**src/rtl/freq_pkg.sv**
```systemverilog
// Shared definitions for the frequency-pair read path: default word width,
// FSM state encoding and the frequency / difference word types.
package freq_pkg;

   localparam int FREQ_W_DEF = 15;

   localparam logic [2:0] ST_IDLE    = 3'd0;
   localparam logic [2:0] ST_POP     = 3'd1;
   localparam logic [2:0] ST_WAIT    = 3'd2;
   localparam logic [2:0] ST_PRESENT = 3'd3;
   localparam logic [2:0] ST_FINISH  = 3'd4;

   typedef enum logic [2:0] {
      IDLE    = ST_IDLE,
      POP     = ST_POP,
      WAIT    = ST_WAIT,
      PRESENT = ST_PRESENT,
      FINISH  = ST_FINISH
   } state_t;

   typedef logic [FREQ_W_DEF-1:0] freq_t;
   typedef logic [FREQ_W_DEF:0]   diff_t;

endpackage

```
**src/rtl/freq_skew_watchdog.sv**
```systemverilog
// Trips for one cycle once exactly one of the two FIFOs has been empty for
// SKEW_LIMIT consecutive enabled cycles; both-empty is an ordinary stall.
module freq_skew_watchdog #(
   parameter int SKEW_LIMIT = 16
) (
   input  logic clk,
   input  logic rst,
   input  logic enable,
   input  logic ref_empty,
   input  logic song_empty,
   output logic trip
);

   localparam int CW = $clog2(SKEW_LIMIT + 1);

   logic [CW-1:0] run_cnt;
   logic          skewed;

   assign skewed = enable && (ref_empty ^ song_empty);
   assign trip   = skewed && (run_cnt == CW'(SKEW_LIMIT - 1));

   // NOTE: clocked state uses non-blocking assignments so every flop samples
   // pre-edge values, independent of process evaluation order.
   always_ff @(posedge clk or posedge rst) begin
      if (rst)
         run_cnt <= '0;
      else if (!skewed || trip)
         run_cnt <= '0;
      else
         run_cnt <= run_cnt + CW'(1);
   end

endmodule

```
**src/rtl/freq_pair_reader.sv**
```systemverilog
// Pops matched reference/song frequency pairs from two FIFOs and presents
// each with its signed and absolute difference over a valid/ready handshake.
module freq_pair_reader
   import freq_pkg::*;
#(
   parameter int FREQ_W     = FREQ_W_DEF,
   parameter int CNT_W      = 8,
   parameter int RD_LATENCY = 1,
   parameter int SKEW_LIMIT = 16
) (
   input  logic              clk,
   input  logic              rst,
   input  logic              start,
   input  logic [CNT_W-1:0]  num_pairs,
   input  logic              ref_empty,
   input  logic              song_empty,
   input  logic [FREQ_W-1:0] ref_dout,
   input  logic [FREQ_W-1:0] song_dout,
   output logic              rd_en,
   output logic              pair_valid,
   input  logic              pair_ready,
   output logic [FREQ_W-1:0] ref_freq,
   output logic [FREQ_W-1:0] song_freq,
   output logic [FREQ_W:0]   diff,
   output logic [FREQ_W-1:0] abs_diff,
   output logic [CNT_W-1:0]  pair_index,
   output logic              busy,
   output logic              done,
   output logic              skew_err
);

   state_t             state, state_nx;
   logic [CNT_W-1:0]   num_q, cnt_q, cnt_inc;
   logic [1:0]         wait_cnt;
   logic               trip;
   logic               start_acc, capture, accept;
   logic [FREQ_W:0]    diff_c;
   logic [FREQ_W-1:0]  abs_c;

   // Zero-extending both operands makes the subtraction overflow-free, and the
   // magnitude always fits back into FREQ_W bits.
   assign diff_c  = {1'b0, song_dout} - {1'b0, ref_dout};
   assign abs_c   = diff_c[FREQ_W] ? FREQ_W'(-diff_c) : diff_c[FREQ_W-1:0];
   assign cnt_inc = cnt_q + CNT_W'(1);

   freq_skew_watchdog #(
      .SKEW_LIMIT(SKEW_LIMIT)
   ) u_watchdog (
      .clk       (clk),
      .rst       (rst),
      .enable    (state == POP),
      .ref_empty (ref_empty),
      .song_empty(song_empty),
      .trip      (trip)
   );

   // NOTE: every signal written here gets a default first, so no path can
   // leave one unassigned and infer a latch.
   always_comb begin
      state_nx  = state;
      rd_en     = 1'b0;
      start_acc = 1'b0;
      capture   = 1'b0;
      accept    = 1'b0;
      case (state)
         IDLE: begin
            if (start) begin
               start_acc = 1'b1;
               state_nx  = (num_pairs == '0) ? FINISH : POP;
            end
         end
         POP: begin
            if (trip)
               state_nx = FINISH;
            else if (!ref_empty && !song_empty) begin
               rd_en    = 1'b1;
               state_nx = WAIT;
            end
         end
         WAIT: begin
            if (wait_cnt == 2'(RD_LATENCY - 1)) begin
               capture  = 1'b1;
               state_nx = PRESENT;
            end
         end
         PRESENT: begin
            if (pair_ready) begin
               accept   = 1'b1;
               state_nx = (cnt_inc == num_q) ? FINISH : POP;
            end
         end
         FINISH:  state_nx = IDLE;
         default: state_nx = IDLE;
      endcase
   end

   assign pair_valid = (state == PRESENT);
   assign busy       = (state != IDLE);
   assign done       = (state == FINISH);
   assign pair_index = cnt_q;

   always_ff @(posedge clk or posedge rst) begin
      if (rst) begin
         state    <= IDLE;
         wait_cnt <= '0;
         num_q    <= '0;
         cnt_q    <= '0;
         skew_err <= 1'b0;
      end else begin
         state    <= state_nx;
         wait_cnt <= (state == WAIT) ? wait_cnt + 2'd1 : 2'd0;
         if (start_acc) begin
            num_q    <= num_pairs;
            cnt_q    <= '0;
            skew_err <= 1'b0;
         end else begin
            if (accept) cnt_q    <= cnt_inc;
            if (trip)   skew_err <= 1'b1;
         end
      end
   end

   // Presented data is frozen between capture and the next capture, which
   // keeps it stable through any amount of backpressure.
   always_ff @(posedge clk or posedge rst) begin
      if (rst) begin
         ref_freq  <= '0;
         song_freq <= '0;
         diff      <= '0;
         abs_diff  <= '0;
      end else if (capture) begin
         ref_freq  <= ref_dout;
         song_freq <= song_dout;
         diff      <= diff_c;
         abs_diff  <= abs_c;
      end
   end

endmodule

```
**config.mk**
```make
export PLATFORM = ihp-sg13g2
export DESIGN_NAME = freq_pair_reader
export DESIGN_NICKNAME = d
export VERILOG_FILES = /design/src/rtl/freq_pkg.sv /design/src/rtl/freq_skew_watchdog.sv /design/src/rtl/freq_pair_reader.sv
export SDC_FILE = /design/constraint.sdc
export NUM_CORES = 1
export LEC_CHECK = 0
export BUFFER_PORTS_ARGS = -buffer_cell sg13g2_buf_4
export CAP_MARGIN = 15
export CELL_PAD_IN_SITES_DETAIL_PLACEMENT = 0
export CELL_PAD_IN_SITES_GLOBAL_PLACEMENT = 1
export CORE_MARGIN = 25
export CORE_UTILIZATION = 40
export DETAILED_ROUTE_END_ITERATION = 16
export GPL_TIMING_DRIVEN = 0
export PLACE_DENSITY = 0.84
export SYNTH_ARGS = -nofsm -noshare
export SYNTH_HDL_FRONTEND = slang
export SYNTH_SLANG_ARGS = --single-unit
```
**constraint.sdc**
```tcl
create_clock -name clk -period 5 [get_ports clk]
set_clock_uncertainty 0.1 [all_clocks]
set_input_delay 1 -clock clk [delete_from_list [all_inputs] [get_ports clk]]
set_output_delay 1 -clock clk [all_outputs]
set_load 0.02 [all_outputs]
```
==> results.txt, run 1 <==
The run finished, with violations left. The checks that failed: fanout limit. The worst hold path belongs to the class reg2reg. The element type at the critical path start was an input port. The first detailed-routing pass ran for 5 iterations. After synthesis, the cell types taking the most area are sg13g2_dfrbpq_1 (45%), sg13g2_o21ai_1 (7.2%), sg13g2_mux2_1 (6.4%). For the worst setup path, the data required time is 5.08 ns. The internal power was 2.37 mW; the final period demand of the worst path was 3.30 ns. In the synthesized netlist, the number of instances is 590. For the combinational share of power, the log shows 0.340.

The library cell used most frequently in the layout, excluding fill and tap cells, is sg13g2_buf_4. The chip width was 203 um; the part of the power in the clock network was 0.214. The post-route fraction of the period consumed by the critical path came out at 0.660.

The count of warnings emitted by yosys came out at 1. Slowest library cell on the worst path: sg13g2_nor3_2. The analysis attributes to cell leakage a power of 782 nW.

The top cell types in the final layout, fill and taps aside, are sg13g2_buf_4 (114), sg13g2_dfrbpq_1 (87), sg13g2_o21ai_1 (75). The starting density of the core is 0.407. The logs give 87 for the clock net sink count and 0 for the number of hold-repair buffers added at the cts stage. A synthesized cell averages 15.9 um^2. The hold violation total from the final report is 0, and the number of inserted diodes is 0.

For the worst max-slew margin expressed relative to the limit, the log shows 0.835. The tools report the power after layout as 3.31 mW. TritonCTS built the clock tree.

The netlist uses 38 different library cells. After detailed routing, the average wire length per cell comes to 30.7 um. Aggregate global-route resource usage: 0.0755.

The H-tree was split into 4 levels. For the number of global-route vias before repair, the log shows 4,937. The count of nets after finishing was 795; the total power per unit cell area was 276 mW/mm^2. For the final routed database, the setup TNS stands at 0 ns. For the worst-case hold slack, the log shows 0.186 ns. Detailed routing inserted a total of 4,852 vias.

Walking the worst path, the cells encountered are buf_4 -> nand2b_2 -> a21o_1 -> a221oi_1 -> buf_4 -> buf_1 -> a221oi_1 -> nand2_1 -> a221oi_1 -> buf_4 -> nor3_2 -> nor2_2 -> buf_8 -> buf_1 -> or4_1 -> nand3_1. The average via count per standard cell is 6.40. The share of total power consumed by net switching was 0.284. The worst setup path is captured at a flip-flop. The residual DRC count was 0; the number of buffers inserted during clock tree synthesis was 17.

The worst setup path is of the in2reg kind. Measured along the y axis, the die boundary spans 203 um. The layout-stage area growth over the synthesis result works out to 27.8%. The largest vdd supply drop was 4.79 mV; the final weighted congestion in routability-driven placement was 0.534. For the sum of overflow across all layers after global routing, the log shows 0. Max-slew violation total from the final report: 0. Summed over all nets, the switching power comes to 0.940 mW. The logs give 23.3 mm for the routed wire length and 0 for the post-cts resize count.

The largest buffer count on any clock path was 2. Max-fanout violation count: 1. 118 I/O pins were placed. Together, buffers and inverters on the worst path number 6. The number of placement rows was 40; the area of the placeable core was 0.0231 mm^2.

The sequential area share after synthesis came out at 0.454. The logs give 0.0112 mm^2 for the placed cell area and 0.0413 mm^2 for the overall die area. The number of antenna violations at the first check in global routing came out at 0.

The number of design-rule violations left by the first detailed-router iteration was 306. The library cell with the largest summed area after synthesis was sg13g2_dfrbpq_1. Setup repair after global routing left no endpoint under its margin. Fraction of layout cells with a size suffix above 1: 0.198.

The run gives 0 as the total number of tap cells. Post-CTS timing repair inserted 0 buffers for setup. The tool flagged a number of max-cap violations equal to 0. The tree is rooted in a sg13g2_buf_8. At the pin with the least slew margin, the transition time is 0.414 ns. Setup violations remaining at the end of the flow were counted as 0.

After synthesis the netlist holds a flip-flop and latch count of 87. For the worst-skew pair, the clock arrives at the later sink with an insertion delay of 0.30 ns. Summed over all nets, the half-perimeter wirelength after detailed placement is 18.8 mm. The clock transition time at the flip-flop clock pins of the worst setup and hold paths was 0.03 ns. Data on the critical path arrives at its endpoint at 3.38 ns. The count of nets left with antenna violations after detail routing was 0; the count of buffers inserted at the top-level ports was 108. When the netlist entered floorplanning its net count stood at 634.

Based on the critical path, the design can be clocked at up to 0.303 GHz. The maximum fanout along the worst path came out at 8. Broken down by cell family, the worst path's largest delay share belongs to simple AND/OR/NAND/NOR gates. The share of the synthesized area in the top cell type is 0.454, and the largest net degree at the start of global routing is 17. The first global-routing pass estimated 35.1 mm of wire.

The largest single stage delay on the critical path is 0.32 ns. The mapped netlist covers 0.00939 mm^2. The sequential cell fraction of total power came out at 0.446. The final standard cell area without fillers came out at 0.0120 mm^2.
## routing by layer
metal | vias up | global-route usage | wire, um
Metal1 | 2437 | - | -
Metal2 | 2268 | 0.191 | 12300
Metal3 | 147 | 0.119 | 10100
Metal4 | 0 | 0.000106 | 871
Metal5 | - | 0 | 0
## layout make-up
| type | instances | area [um^2] |
|---|---|---|
| timing repair buffer | 142 | 1810 |
| inverter | 29 | 158 |
| fill | 1304 | 11100 |
| multi-input combinational | 437 | 4610 |
| clock buffer | 17 | 749 |
| buffer | 37 | 363 |
| sequential | 87 | 4260 |
| clock inverter | 9 | 49.0 |
## sequential cells by signal, summed over array words and instances, names as in the netlist
name                count
song_freq              15
state                   3
u_watchdog.run_cnt      5
abs_diff               15
diff                   15
ref_freq               15
num_q                   8
pair_index              8
wait_cnt                2
skew_err                1
## cell families after synthesis
group / Yosys count / share of synthesized area
AO/OA/AOI/OAI: 126 / 0.135
multiplexers: 35 / 0.0680
flip-flops: 87 / 0.454
XOR/XNOR: 39 / 0.0603
AND/OR/NAND/NOR: 237 / 0.227
buffers and inverters: 66 / 0.0554
## synthesized netlist by cell type, drive strengths merged
cell type,count
mux2,35
and4,2
nor2b,15
nor4,6
nand2b,18
dfrbpq,87
inv,29
a21o,16
xor2,13
nor3,22
a21oi,19
buf,37
and3,3
nand3b,3
o21ai,75
a22oi,7
nand3,24
or2,2
a221oi,9
nand2,73
or4,6
or3,5
nor2,35
and2,12
nand4,11
xnor2,26
## stage by stage
step / worst slack [ns] / util / std cells
2_1_floorplan: 2.19 / - / 590
3_3_place_gp: 1.54 / 0.475 / 698
3_5_place_dp: 1.40 / 0.486 / 732
4_1_cts: 1.71 / 0.520 / 758
5_1_grt: 1.51 / 0.520 / 758
6_report: 1.70 / 0.520 / 758
## worst paths after layout
path                       depth (start not counted)             to  slack (ns)     startpoint
max                                               16   abs_diff[11]        1.70   song_dout[0]
min                                                2    abs_diff[9]        0.19    abs_diff[9]
max reg2reg                                       13       state[0]        3.06  pair_index[1]
min reg2reg                                        2    abs_diff[9]        0.19    abs_diff[9]
max in group asynchronous                          5   abs_diff[10]        3.32            rst
min in group asynchronous                          4  song_freq[11]        1.11            rst
## worst reg2reg max path: stages, from the launching register on
cell and delay [ns]:
sg13g2_dfrbpq_1 0.18, sg13g2_buf_1 0.08, sg13g2_buf_1 0.17, sg13g2_and4_1 0.21, sg13g2_and2_1 0.13, sg13g2_and2_1 0.10, sg13g2_buf_1 0.12, sg13g2_nand2_1 0.08
sg13g2_o21ai_1 0.11, sg13g2_a22oi_1 0.09, sg13g2_nor4_1 0.23, sg13g2_o21ai_1 0.10, sg13g2_nand2_1 0.06, sg13g2_a21oi_1 0.07
## power groups by stage
stage,registers [mW],logic [mW],clock network [mW]
6_report,1.48,1.13,0.709
5_1_grt,1.50,1.23,0.747
4_1_cts,1.48,1.15,0.721
3_5_place_dp,1.49,1.14,0
3_3_place_gp,1.48,1.09,0
2_1_floorplan,1.59,0.479,0
Note: power is estimated with default switching activity, not from simulation.
==> run 2, diff against run 1 <==
- clock period: 5 -> 3.1 ns (I/O delays scaled with it)
==> run 2 against run 1 <==
Against the previous run: the run still ends with fanout limit unresolved; largest cell class unchanged; routed wire length hardly changed; flip-flop and latch count stayed put; core utilization did not move; power rose by 61%; critical path depth unchanged; highest routed layer unchanged; worst hold slack barely moved.
==> results.txt, run 2 (synthesis gave the netlist of run 1 again) <==
The final reports fail on fanout limit. The total number of tap cells is 0 (unchanged), and the wire length of the first global-routing pass is 35.1 mm (unchanged). The worst setup path is of the in2reg kind. The library cells used most frequently in the layout, excluding fill and tap cells, are sg13g2_buf_4 (114), sg13g2_dfrbpq_1 (87), sg13g2_o21ai_1 (75). The run gives 0.0112 mm^2 (unchanged) as the placed cell area. The flow ran to the end, but the final reports show violations. The tools report the max-slew violation total from the final report as 0 (unchanged). The clock transition time at the flip-flop clock pins of the worst setup and hold paths is 0.03 ns (about the same), and the placement-stage worst setup slack is -0.121 ns (-1.52 ns). For the routed wire length, the log shows 23.3 mm (about the same). The sum of overflow across all layers after global routing is 0 (unchanged), and the core utilization of the finished layout is 0.520 (unchanged). The library cell used most frequently in the layout, excluding fill and tap cells, is sg13g2_buf_4.

The number of global-route vias before repair is 4,937 (unchanged). The count of nets after finishing came out at 795 (unchanged). The run gives 18.8 mm (unchanged) as the sum of net half-perimeters after detailed placement. The average via count per standard cell works out to 6.38 (-0.35%). The run gives 5.34 mW (+61%) as the power after layout. The residual DRC count was 0 (unchanged). The final worst-path setup slack was 0.185 ns (-1.52 ns); the hold violation total from the final report was 0 (unchanged).

TritonCTS built the clock tree. The run gives 3.18 ns (-1.90 ns) as the data required time at the worst endpoint. The number of design-rule violations left by the first detailed-router iteration was 299 (-2.3%); the number of antenna violations at the first check in global routing was 0 (unchanged). The logs give 0 ns (unchanged) for the aggregate negative setup slack and 0.0120 mm^2 (unchanged) for the final standard cell area without fillers.

The logs give 2.99 ns (-0.39 ns) for the arrival time reported for the critical path endpoint and 758 (unchanged) for the filler-free cell count of the finished design. The post-route fraction of the period consumed by the critical path is 0.940, and the largest buffer count on any clock path is 2 (unchanged). The number of ports placed on the die boundary was 118 (unchanged); the number of placement rows was 40 (unchanged).

The actual slew at the worst max-slew pin works out to 0.414 ns (unchanged). The run gives 0.835 (unchanged) as the worst max-slew margin expressed relative to the limit. The run gives 1,304 (unchanged) as the number of fill cells. The die boundary height works out to 203 um (unchanged). The worst setup path is captured at a flip-flop. For the max-fanout violation count, the log shows 1 (unchanged). The H-tree depth reported by CTS is 4 (unchanged). The logs give 5 (unchanged) for the number of detailed-route iterations in the first pass and 0.186 ns (-0.00000900 ns) for the worst-case hold slack. The overall die area was 0.0413 mm^2 (unchanged). The final period demand of the worst path was 2.91 ns; the count of nets left with antenna violations after detail routing was 0 (unchanged). The logs give 87 (unchanged) for the clock net sink count and 7.72 mV (+61%) for the largest vdd supply drop. The largest net degree at the start of global routing came out at 17 (unchanged).

The clock latency reported for the late side of the worst-skew pair came out at 0.30 ns (about the same). The tools report the final weighted congestion in routability-driven placement as 0.534 (unchanged). The tools report the buffer type at the clock tree root as sg13g2_buf_8. Fraction of layout cells with a size suffix above 1: 0.198 (unchanged).

Timing would allow up to 0.343 GHz. The wire length per cell came out at 30.8 um (about the same). Total placed cells including tap cells: 732 (unchanged).

The leakage component of the power is 782 nW (about the same). The path class of the tightest hold or removal check is reg2reg. The starting density of the core was 0.407 (unchanged); the aggregate global-route resource usage was 0.0755 (unchanged). The logs give 0 (unchanged) for the number of hold-repair buffers added at the cts stage and 0.0231 mm^2 (unchanged) for the area of the placeable core. The total power per unit cell area works out to 445 mW/mm^2 (+61%).

The layout-stage area growth over the synthesis result is 27.8% (unchanged). The element type at the critical path start was an input port. The number of buffers inserted during clock tree synthesis was 17 (unchanged). The maximum fanout along the worst path was 8 (unchanged).

The total setup violations reported at the end of the flow is 0 (unchanged), and the chip width is 203 um (unchanged). The count of max-cap constraint violations was 0 (unchanged); the total via count after detailed routing was 4,835 (-0.35%). The count of buffers inserted at the top-level ports was 108 (unchanged).

Setup repair after global routing left no endpoint under its margin. For the number of inserted diodes, the log shows 0 (unchanged).
## run 2: layout make-up
| class | count | area (um^2) | area share |
|---|---|---|---|
| inverters | 29 | 158 | 0.0131 |
| plain buffers | 37 | 363 | 0.0302 |
| multi-input cells | 437 | 4610 | 0.384 |
| flip-flops and latches | 87 | 4260 | 0.355 |
| clock buffers | 17 | 749 | 0.0624 |
| repair buffers | 142 | 1810 | 0.151 |
| clock inverters | 9 | 49.0 | 0.00408 |
## run 2: per-layer routing
layer	track usage	wire length [um]	part of all wire
Metal4	0.000106	862	0.037
Metal5	0	0	0
Metal2	0.191	12300	0.53
Metal3	0.119	10100	0.43
## run 2: worst paths after layout
kind,start,end,slack (ns),cells past startpoint
max in group asynchronous,rst,song_freq[9],1.80,5
min reg2reg,abs_diff[9],abs_diff[9],0.19,2
max,song_dout[0],abs_diff[11],0.19,16
max reg2reg,pair_index[1],state[0],1.16,13
min in group asynchronous,rst,song_freq[11],0.74,4
min,abs_diff[9],abs_diff[9],0.19,2
## run 2: worst max-delay path: stages
cell and delay [ns]:
sg13g2_buf_4 0.07, sg13g2_nand2b_2 0.13, sg13g2_a21o_1 0.15, sg13g2_a221oi_1 0.19, sg13g2_buf_4 0.15, sg13g2_buf_1 0.17, sg13g2_a221oi_1 0.19, sg13g2_nand2_1 0.10
sg13g2_a221oi_1 0.09, sg13g2_buf_4 0.12, sg13g2_nor3_2 0.31, sg13g2_nor2_2 0.13, sg13g2_buf_8 0.11, sg13g2_buf_1 0.17, sg13g2_or4_1 0.24, sg13g2_nand3_1 0.05
## run 2: what timing repair did
action / in CTS / in global routing
endpoints found under the setup margin: 0 / 1
gates resized for setup: 0 / 0
setup buffers: 0 / 0
hold endpoints to repair: 0 / 0
## run 2: where the power goes
part | internal, mW | total, mW | switching [mW]
registers | 2.19 | 2.38 | 0.190
clock network | 0.780 | 1.14 | 0.362
logic | 0.852 | 1.82 | 0.966
==> run 3, diff against run 2 <==
- BUFFER_PORTS_ARGS: -buffer_cell sg13g2_buf_4 -> -buffer_cell sg13g2_buf_2
- PLACE_DENSITY: 0.84 -> 0.72
==> run 3 against run 2 <==
Against the previous run: first-iteration DRC count increased by 25%; clock-buffer cell count did not move; sequential power barely moved; fmax is 3.8% higher; die area unchanged; design area down 4.9%; the run still ends with fanout limit unresolved; highest routed layer unchanged.
==> results.txt, run 3 (synthesis gave the netlist of run 1 again) <==
The flow ran to the end, but the final reports show violations. The final reports fail on fanout limit. The maximum fanout along the worst path came out at 8 (unchanged). For the number of fill cells, the log shows 1,390 (+6.6%).

The area of the placeable core was 0.0231 mm^2 (unchanged). Class of the tightest hold or removal check: reg2reg. The logs give 40 (unchanged) for the number of placement rows and 0 (unchanged) for the number of hold-repair buffers added at the cts stage. Kind of end point of the critical path: a flip-flop.

TritonCTS built the clock tree. The count of buffers inserted at the top-level ports works out to 108 (unchanged). The worst-case reg-to-reg path depth is 13 (unchanged), and the average via count per standard cell is 6.39 (+0.23%). Total setup violations reported at the end of the flow: 0 (unchanged). The library cell used most frequently in the layout, excluding fill and tap cells, is sg13g2_buf_2.

Arrival time reported for the critical path endpoint: 2.89 ns (-0.10 ns). Core utilization of the finished layout: 0.495 (-0.0255). The chip width was 203 um (unchanged). The actual slew at the worst max-slew pin works out to 0.407 ns (-0.00632 ns). The final period demand of the worst path was 2.81 ns (-0.108 ns). Buffer type at the clock tree root: sg13g2_buf_8. The worst max-slew margin expressed relative to the limit is 0.838 (+0.00252), and the biggest cell delay along the critical path is 0.26 ns (-0.05 ns). The wire length of the first global-routing pass is 36.2 mm (+3.0%), and the total via count after detailed routing is 4,846 (+0.23%). The logs give 4 (-1) for the number of detailed-route iterations in the first pass and 0.293 ns (+0.108 ns) for the final worst-path setup slack. The tools report the aggregate negative setup slack as 0 ns (unchanged). The clock transition time at the flip-flop clock pins of the worst setup and hold paths came out at 0.03 ns (about the same). The placement-stage worst setup slack was -0.0635 ns (+0.0574 ns). The tools report the count of max-cap constraint violations as 0 (unchanged).

The largest buffer count on any clock path is 2 (unchanged), and the number of global-route vias before repair is 5,018 (+1.6%). For the max-slew violation total from the final report, the log shows 0 (unchanged). The logs give 3.18 ns (about the same) for the data required time at the worst endpoint and 23.9 mm (+2.6%) for the routed wire length.

The hold violation total from the final report came out at 0 (unchanged). Number of ports placed on the die boundary: 118 (unchanged). The tools report the worst reg-to-reg setup slack as 1.10 ns (-0.06 ns).

For the maximum clock frequency, the log shows 0.356 GHz (+3.8%). In the layout the commonest cells are sg13g2_buf_2 (109), sg13g2_dfrbpq_1 (87), sg13g2_o21ai_1 (75). The post-route fraction of the period consumed by the critical path was 0.906 (-0.0347). The fraction of layout cells with a size suffix above 1 is 0.198 (unchanged), and the largest net degree at the start of global routing is 17 (unchanged). The worst setup path is launched from an input port. The largest vdd supply drop is 5.08 mV (-34%), and the H-tree depth reported by CTS is 4 (unchanged). Buffer and inverter count on the worst path: 6 (unchanged). The path with the worst hold slack has its endpoint at abs_diff[3]. The run gives 0.529 (-0.81%) as the final weighted congestion in routability-driven placement. The total number of tap cells is 0 (unchanged). The cell repeated most along the worst path is sg13g2_a221oi_1. The run gives 87 (unchanged) as the clock net sink count. The tools report the overall die area as 0.0413 mm^2 (unchanged).

Among cell families on the critical path, the largest total delay comes from simple AND/OR/NAND/NOR gates. The leakage component of the power is 792 nW (+1.2%), and the number of inserted diodes is 0 (unchanged). The hold-critical path depth works out to 2 (unchanged). The logs give 0 (unchanged) for the sum of overflow across all layers after global routing and 0 (unchanged) for the number of antenna violations at the first check in global routing.

The tools report the count of nets after finishing as 795 (unchanged). The worst register-to-register path ends at state[0]. Total power per unit cell area: 452 mW/mm^2 (+1.6%). The number of buffers inserted during clock tree synthesis is 17 (unchanged), and the count of nets left with antenna violations after detail routing is 0 (unchanged).

The worst hold path startpoint is abs_diff[3]. The die boundary height is 203 um (unchanged). Setup repair after global routing left no endpoint under its margin.

The logs give 0 (unchanged) for the post-cts resize count and 0.30 ns (about the same) for the clock latency reported for the late side of the worst-skew pair. The post-CTS setup buffer count is 0 (unchanged). The startpoint identified for the worst register-to-register timing path is pair_index[1]. The slowest library cell on the worst path was sg13g2_nor3_2. For the number of design-rule violations left by the first detailed-router iteration, the log shows 373 (+25%).

Category of the critical setup timing path: in2reg. For the max-fanout violation count, the log shows 1 (unchanged). The layout-stage area growth over the synthesis result was 21.6%; the sum of net half-perimeters after detailed placement was 19.0 mm (+0.87%). The residual DRC count was 0 (unchanged); the wire length per cell was 31.6 um (+2.6%). The tools report the aggregate global-route resource usage as 0.0784 (+0.00289). Walking the worst path, the cells encountered are buf_2 -> nand2b_2 -> a21o_1 -> a221oi_1 -> buf_4 -> buf_1 -> a221oi_1 -> nand2_1 -> a221oi_1 -> buf_4 -> nor3_2 -> nor2_2 -> buf_8 -> buf_1 -> or4_1 -> nand3_1. Starting density of the core: 0.407 (unchanged).
==> run 3: routing by layer <==
metal   GRT usage  wire (um)  part of all wire
Metal3      0.119      10200              0.43
Metal2      0.204      13000              0.54
Metal4   0.000529        775             0.032
Metal5          0          0                 0
==> run 3: per-stage QoR <==
| stage | hold slack, ns | total power, mW | cells | cell area (um^2) |
|---|---|---|---|---|
| after global placement | 0.173 | 3.96 | 698 | 10400 |
| final | 0.180 | 5.16 | 758 | 11400 |
| after detailed placement | 0.176 | 4.04 | 732 | 10600 |
| after floorplan | 0.163 | 3.34 | 590 | 9390 |
| after global routing | 0.201 | 5.44 | 758 | 11400 |
| after CTS | 0.186 | 5.22 | 758 | 11400 |
==> run 3: worst max path at each step <==
stage / end / cells after the start / from / slack (ns)
6_report: abs_diff[11] / 16 / song_dout[0] / 0.29
5_1_grt: abs_diff[1] / 16 / song_dout[0] / 0.01
4_1_cts: abs_diff[11] / 16 / song_dout[0] / 0.25
3_5_place_dp: abs_diff[11] / 16 / song_dout[0] / -0.06
3_3_place_gp: song_freq[13] / 2 / rst / -0.02
2_1_floorplan: abs_diff[0] / 1 / rst / 0.67
==> run 3: final cells by class <==
cell class | count | area, um^2 | area share
buffer | 37 | 363 | 0.0318
multi-input combinational | 437 | 4610 | 0.404
clock inverter | 9 | 49.0 | 0.00429
clock buffer | 17 | 749 | 0.0656
inverter | 29 | 158 | 0.0138
sequential | 87 | 4260 | 0.373
timing repair buffer | 142 | 1230 | 0.107
==> run 3: power breakdown <==
group	total, mW	internal [mW]	switching, mW
Sequential	2.36	2.19	0.167
Combinational	1.65	0.672	0.976
Clock	1.16	0.781	0.374
Total	5.16	3.64	1.52
==> run 3: worst reg2reg max path, stage delays in order (launching register included) <==
cell and delay, ns:
sg13g2_dfrbpq_1 0.18, sg13g2_buf_1 0.08, sg13g2_buf_1 0.17, sg13g2_and4_1 0.21
sg13g2_and2_1 0.14, sg13g2_and2_1 0.10, sg13g2_buf_1 0.12, sg13g2_nand2_1 0.08
sg13g2_o21ai_1 0.12, sg13g2_a22oi_1 0.09, sg13g2_nor4_1 0.23, sg13g2_o21ai_1 0.12
sg13g2_nand2_1 0.06, sg13g2_a21oi_1 0.07
